$ cat src/rtl/amult_sched.sv
// amult_sched: round-robin arbiter in front of one serial shift-add multiplier.
// Each operand pair takes SHIFT cycles; the result is held until it is accepted.
module amult_sched #(
    parameter int WIDTH = 32,
    parameter int SHIFT = 16,
    parameter int NREQ  = 4,
    parameter int IDW   = (NREQ > 1) ? $clog2(NREQ) : 1
) (
    input  logic                  CLK,
    input  logic                  RST,
    input  logic [NREQ-1:0]       REQ_VALID,
    output logic [NREQ-1:0]       REQ_READY,
    input  logic [NREQ*WIDTH-1:0] REQ_DATA,
    input  logic [NREQ*SHIFT-1:0] REQ_SHIFT,
    output logic                  RES_VALID,
    input  logic                  RES_READY,
    output logic [WIDTH-1:0]      RES_DATA,
    output logic [IDW-1:0]        RES_ID,
    output logic                  BUSY
);

    localparam int CW = (SHIFT > 1) ? $clog2(SHIFT) : 1;
    localparam int SW = CW + 1;

    typedef enum logic [1:0] {
        IDLE,
        CALC,
        DONE
    } state_t;

    state_t           state;
    state_t           state_nxt;
    logic [IDW-1:0]   ptr;
    logic [IDW-1:0]   gnt_id;
    logic [IDW-1:0]   win;
    logic             found;
    logic [WIDTH-1:0] op_data;
    logic [SHIFT-1:0] op_shift;
    logic [WIDTH-1:0] acc;
    logic [WIDTH-1:0] term;
    logic [CW-1:0]    cnt;
    logic [SW-1:0]    sh_amt;
    logic             last;
    logic             bit_set;
    int               idx;

    // Scan requesters starting at ptr; the first valid one wins.
    always_comb begin
        win   = '0;
        found = 1'b0;
        idx   = 0;
        for (int k = 0; k < NREQ; k++) begin
            idx = int'(ptr) + k;
            if (idx >= NREQ) idx = idx - NREQ;
            if (!found && REQ_VALID[idx]) begin
                win   = IDW'(idx);
                found = 1'b1;
            end
        end
    end

    // Grant strobe exists only in IDLE and never during reset.
    always_comb begin
        REQ_READY = '0;
        if (state == IDLE && !RST && found) REQ_READY[win] = 1'b1;
    end

    // Current partial-product term: operand shifted by cnt+1, sign preserved.
    always_comb begin
        sh_amt  = SW'(cnt) + SW'(1);
        term    = $signed(op_data) >>> sh_amt;
        bit_set = op_shift[CW'(SHIFT - 1) - cnt];
        last    = (cnt == CW'(SHIFT - 1));
    end

    // Next-state logic.
    always_comb begin
        state_nxt = state;
        unique case (state)
            IDLE:    if (found) state_nxt = CALC;
            CALC:    if (last) state_nxt = DONE;
            DONE:    if (RES_READY) state_nxt = IDLE;
            default: state_nxt = IDLE;
        endcase
    end

    // State register plus operand latch, accumulator and round-robin pointer.
    always_ff @(posedge CLK) begin
        if (RST) begin
            state    <= IDLE;
            ptr      <= '0;
            gnt_id   <= '0;
            op_data  <= '0;
            op_shift <= '0;
            acc      <= '0;
            cnt      <= '0;
        end else begin
            state <= state_nxt;
            unique case (state)
                IDLE: begin
                    if (found) begin
                        op_data  <= REQ_DATA[int'(win)*WIDTH +: WIDTH];
                        op_shift <= REQ_SHIFT[int'(win)*SHIFT +: SHIFT];
                        gnt_id   <= win;
                        acc      <= '0;
                        cnt      <= '0;
                    end
                end
                CALC: begin
                    if (bit_set) acc <= acc + term;
                    cnt <= cnt + CW'(1);
                end
                DONE: begin
                    if (RES_READY) begin
                        if (gnt_id == IDW'(NREQ - 1)) ptr <= '0;
                        else ptr <= gnt_id + IDW'(1);
                    end
                end
                default: ;
            endcase
        end
    end

    assign RES_VALID = (state == DONE);
    assign RES_DATA  = acc;
    assign RES_ID    = gnt_id;
    assign BUSY      = (state != IDLE);

endmodule

$ cat config.mk
export PLATFORM = ihp-sg13g2
export DESIGN_NAME = amult_sched
export DESIGN_NICKNAME = d
export VERILOG_FILES = /design/src/rtl/amult_sched.sv
export SDC_FILE = /design/constraint.sdc
export NUM_CORES = 1
export LEC_CHECK = 0
export ABC_AREA = 1
export BUFFER_PORTS_ARGS = -buffer_cell sg13g2_buf_4
export CAP_MARGIN = 5
export CORE_ASPECT_RATIO = 0.5
export CORE_MARGIN = 20
export CORE_UTILIZATION = 55
export DETAILED_ROUTE_END_ITERATION = 6
export PLACE_DENSITY = 0.88
export SLEW_MARGIN = 20
export SYNTH_ARGS = -nofsm -noshare
export SYNTH_HDL_FRONTEND = slang
export SYNTH_SLANG_ARGS = --single-unit
export TNS_END_PERCENT = 30
$ cat constraint.sdc
create_clock -name CLK -period 3.2 [get_ports CLK]
set_input_delay 0 -clock CLK [delete_from_list [all_inputs] [get_ports CLK]]
set_output_delay 0 -clock CLK [all_outputs]
set_load 0.03 [all_outputs]
==> Word level (Yosys, flattened, before mapping) <==
Cells that the tools add are included.
{ "classes": {"n_reduce_logical": 18, "n_lt_le_gt_ge": 11, "shifts": 3, "add_sub_neg": 12, "n_eq_ne": 8, "muxes": 39} }
{ "op_table": {"columns": ["cell", "n"], "rows": [
  ["2-to-1 mux 32 bit", 6],
  ["< comparator 32 x 4 -> 1 bit (second input constant)", 4],
  ["variable part select 128 x 8 -> 32 bit", 1],
  ["one-hot mux 32 bit (2 select lines)", 1],
  ["variable part select 64 x 7 -> 16 bit", 1],
  ["adder 32 bit", 1],
  [">>> shifter 32 x 5 -> 32 bit", 1],
  ["2-to-1 mux 2 bit", 8],
  ["2-to-1 mux 1 bit", 14],
  ["subtractor 3 x 3 -> 4 bit (second input constant)", 3],
  [">= comparator 3 bit (second input constant)", 3],
  ["binary-select mux 1 bit (select 2 bit)", 4],
  ["2-to-1 mux 4 bit", 2],
  ["one-hot mux 4 bit (2 select lines)", 1],
  ["adder 2 x 2 -> 3 bit (second input constant)", 2],
  ["logical AND 1 bit", 6],
  ["!= test 2 bit (second input constant)", 3],
  ["one-hot mux 2 bit (3 select lines)", 1],
  ["AND reduction 2 bit", 3],
  ["AND reduction 3 bit", 2],
  ["adder 4 x 1 -> 5 bit (second input constant)", 1],
  ["< comparator 4 x 5 -> 1 bit (second input constant)", 1],
  ["adder 4 x 1 -> 4 bit (second input constant)", 1],
  ["binary-select mux 1 bit (select 4 bit)", 1],
  ["other kinds (15)", 20]
]} }
{ "totals": {"in_bits": 199, "elab_cells": 98, "regBits": 90} }

==> Logic depth before layout (Yosys ltp) <==
{ "logic_depth": {"depth_word": 20, "mapped_depth": 45} }

==> Worst setup path before layout <==
No wires, ideal clock.
{ "synth_timing": {"path_kind": "register to register", "from": "reg cnt[0]", "to": "reg acc[30], in the netlist RES_DATA[30]", "arrival_time_ns": 2.830, "n_path_buf": 2, "t_required_ns": 3.076, "setup_time_ns": 0.124, "stages_incl_launch_ff": 42, "path_slack_ns": 0.246, "period_less_slack_ns": 2.954, "path_cell_list": "dfrbpq_1 > buf_16 > xnor2_1 > buf_8 > nand2_2 > nand2_2 > nand4_1 > nand2_1 > nor3_1 > o21ai_1 > nand2_2 > nand2_2 > nand2_2 > nand2_2 > nand3_1 > nand2_1 > nand2_2 > nand2_2 > (+6 left out) > nand3_1 > nand2_2 > nand2_2 > nand2_2 > nand2_2 > nand2_2 > nand2_2 > nand2_2 > nand2_2 > nand2_2 > nand2_2 > nand2_2 > nand2_2 > nand2_2 > nand2_2 > nand3_1 > nand3_1 > a21oi_2"} }
{ "synth_between": {"elab_chain_len": 5, "word_cells_on_any_way": 10, "classes_between": "3 x add/sub; 1 x eq/ne; 1 x shift; 4 x mux; 1 x reduce/logical"} }
{ "synth_rtl": {"columns": ["element", "line", "text"], "rows": [
  ["from (decl)", "41", "logic [CW-1:0] cnt;"],
  ["from (signal assigned)", "111", "cnt <= cnt + CW'(1);"],
  ["adder 4 x 1 -> 5 bit or subtractor 4 bit (tied branches)", "70, 72", null],
  [">>> shifter 32 x 5 -> 32 bit or binary-select mux 1 bit (select 4 bit) (tied branches)", "71, 72", null],
  ["adder 32 bit or 2-to-1 mux 1 bit (tied branches)", "110, 72", null],
  ["2-to-1 mux 32 bit or != test 2 bit (tied branches)", null, null],
  ["one-hot mux 32 bit (2 select lines) or AND reduction 3 bit (tied branches)", null, null],
  ["to (signal assigned)", "110", "if (bit_set) acc <= acc + term;"],
  ["to (decl)", "39", "logic [WIDTH-1:0] acc;"]
]} }
Several ways; a longest one is shown, not always the timed one. The select of a mux whose other input is x is not followed.
A chain may end at the register's enable or synchronous reset.

==> Final worst setup path <==
{ "layout_timing": {"from": "reg cnt[0]", "to": "reg acc[29], in the netlist RES_DATA[29]"} }
The elaborated chain is that of the path after synthesis.

==> results_dict.tcl <==
set metrics [dict create \
    regArea_um2 4410 \
    antenna_found_initial 0 \
    cp-end-kind "flip-flop" \
    taps 0 \
    grt_pass1_vias 11100 \
    status "finished, violations left" \
    postSynthCellCount 1247 \
    dpl.hpwl_um 35000 \
    setup_viol 20 \
    power_frac_clock 0.145 \
    p_leak_nw 421 \
    area_growth_pct 57.9 \
    required_ns 3.37 \
    root_buffer "buf_8" \
    fanout_violations 1 \
    power.switching_mw 3.57 \
    worst_path_largest_cell_delay_ns 0.26 \
    rsz0062_at_grt "yes" \
    irDropWorstVdd_mv 10.4 \
    drv_slew 0 \
    cts_sinks 90 \
    core-area_um2 25000 \
    worst_pin_slew_ns 0.547 \
    fin_nets 2127 \
    wl_per_cell_um 34.5 \
    fin_cells 1932 \
    fin_area_um2 22800 \
    port_buffers 238 \
    fmax_ghz 0.257 \
    synth_seq_area_share 0.306 \
    ys_types 33 \
    critPathMaxFanout 8 \
    grt-ovfl-total 0 \
    tns_ns -9.33 \
    violations "max-fanout violations, negative setup slack" \
    timing.slew.headroom 0.782 \
    grt_util_all_layers 0.165 \
    multi_input_area_um2 8750 \
    start_util 0.576 \
    yosys_warnings 1 \
    synth_area_per_cell_um2 11.6 \
    dpl-instance-area_um2 18900 \
    path_clk_slew_ns 0.03 \
    die-area_um2 41600 \
    r2r-start "cnt[0]$_SDFFE_PP0P_" \
    drc 0 \
    finalCritPeriodShare 1.21 \
    switching_share 0.440 \
    place.gp.congestion 0.607 \
    fill_cells 561 \
    finalWirelength_um 66700 \
    die_w_um 269 \
    htreeDepth 4 \
    powerDensity_nw_per_um2 356 \
    worstSetupPathType "flip-flop to flip-flop" \
    grt_pass1_wl_um 79800 \
    drv_cap 0 \
    ys_ff_latch 90 \
    cp_num_buf_inv 5 \
    dp_cells 1634 \
    min_path_type "input port to flip-flop" \
    min-delay-start "REQ_DATA[19]" \
    synth_area_um2 14400 \
    p_seq_frac 0.261 \
    synthFlopType "dfrbpq_1" \
    place_ws_ns -0.156 \
    postRouteAntennaNets 0 \
    first_pass_iters 7 \
    internal-power_mw 4.53 \
    crit_path_start_kind "flip-flop" \
    hold_ws_ns 0.0292 \
    boundaryPins 239 \
    fin_skew_ns 0.00453 \
    vias 13800 \
    hold_violations 0 \
    final_cell_mix "buf_1, buf_4, nand2_1" \
    drive_gt1_frac 0.197 \
    insertion_delay_ns 0.30 \
    power_frac_comb 0.594 \
    diodes 0 \
    crit_top_cell "nand2_2" \
    avgViaCountPerCell 7.12 \
    drt_iter0_markers 1936 \
    rows 29 \
    min_period_ns 3.88 \
    crit_start "cnt[0]$_SDFFE_PP0P_" \
    grt_max_degree 17 \
    final_common_cell "buf_1" \
    cp_top_family "simple AND/OR/NAND/NOR gates" \
    clk_path_buf_depth 2 \
    cts_made_buffers 17 \
    worst_ep_arrival_time_ns 4.06 \
    slowest_stage "dfrbpq_2" \
    fin_ws_ns -0.684 \
    cts_tree "done" \
    dieHeight_um 155 \
]
-- power groups by stage --
stage | Combinational, mW | Sequential (mW) | Clock (mW)
after floorplan | 2.30 | 2.06 | 0
after CTS | 3.79 | 2.07 | 1.13
final | 4.81 | 2.12 | 1.17
after detailed placement | 3.33 | 2.08 | 0
after global placement | 3.20 | 2.07 | 0
after global routing | 5.00 | 2.13 | 1.21
-- final timing paths --
kind,end,slack [ns],cells past startpoint
hold / removal,op_data[19]$_SDFFE_PP0P_,0.03,3
hold reg to reg,RES_DATA[10]$_SDFFE_PP0P_,0.32,2
setup reg to reg,RES_DATA[29]$_SDFFE_PP0P_,-0.68,42
setup / recovery,RES_DATA[29]$_SDFFE_PP0P_,-0.68,42
-- routing by layer --
metal,vias to the layer above,wire length (µm),part of all wire,global-route usage
Metal5,-,1060,0.016,0.00156
Metal4,197,15500,0.23,0.0239
Metal3,1872,23100,0.35,0.224
Metal2,6153,27000,0.40,0.438
Metal1,5530,-,-,-
-- Yosys cell counts (all sizes together), types with 8 or more instances --
cell type,instances,area (µm²)
dfrbpq,90,4410
nor2,77,562
xnor2,8,116
o21ai,137,1240
buf,78,700
nor2b,33,303
a22oi,10,108
nand3,88,798
inv,123,684
nand2,294,2310
a21oi,162,1480
a221oi,54,784
nand2b,47,426
or2,12,109
-- area by class of cell --
type | instances | share of cell area
Clock buffer | 17 | 0.0329
Clock inverter | 6 | 0.00143
Inverter | 123 | 0.0303
Multi-Input combinational cell | 955 | 0.384
Sequential cell | 90 | 0.194
Tie cell | 90 | 0.0287
Timing Repair Buffer | 651 | 0.329
-- cell families after synthesis --
family	count (synthesis)	synth area share
buffers and inverters	201	0.0959
AND/OR/NAND/NOR	572	0.327
other	1	0.000503
AO/OA/AOI/OAI	368	0.255
XOR/XNOR	12	0.0121
multiplexers	3	0.00377
flip-flops	90	0.306
-- sequential cells by signal (all words and copies together), names as in the netlist --
register and flops:
state 2, op_data 32, op_shift 16, RES_ID 2, ptr 2, cnt 4
RES_DATA 32
-- repair_timing --
action / 4_1_cts / 5_1_grt
pin swaps: 12 / 35
hold buffers: 91 / 0
resized for setup: 17 / 49
endpoints found under the setup margin: 6 / 49
setup buffers: 61 / 164
hold endpoints to repair: 51 / 0
-- per-stage QoR --
step / util / power [mW]
floorplan: - / 4.35
CTS: 0.865 / 7.00
global route: 0.910 / 8.33
global placement: 0.754 / 5.27
detailed placement: 0.754 / 5.41
finish: 0.910 / 8.10
-- tightest hold or removal path, cell delays in order --
cell	delay [ns]
buf_4	0.07
a221oi_1	0.11
a21oi_1	0.08
No activity file was read; power rests on OpenSTA's default activity.
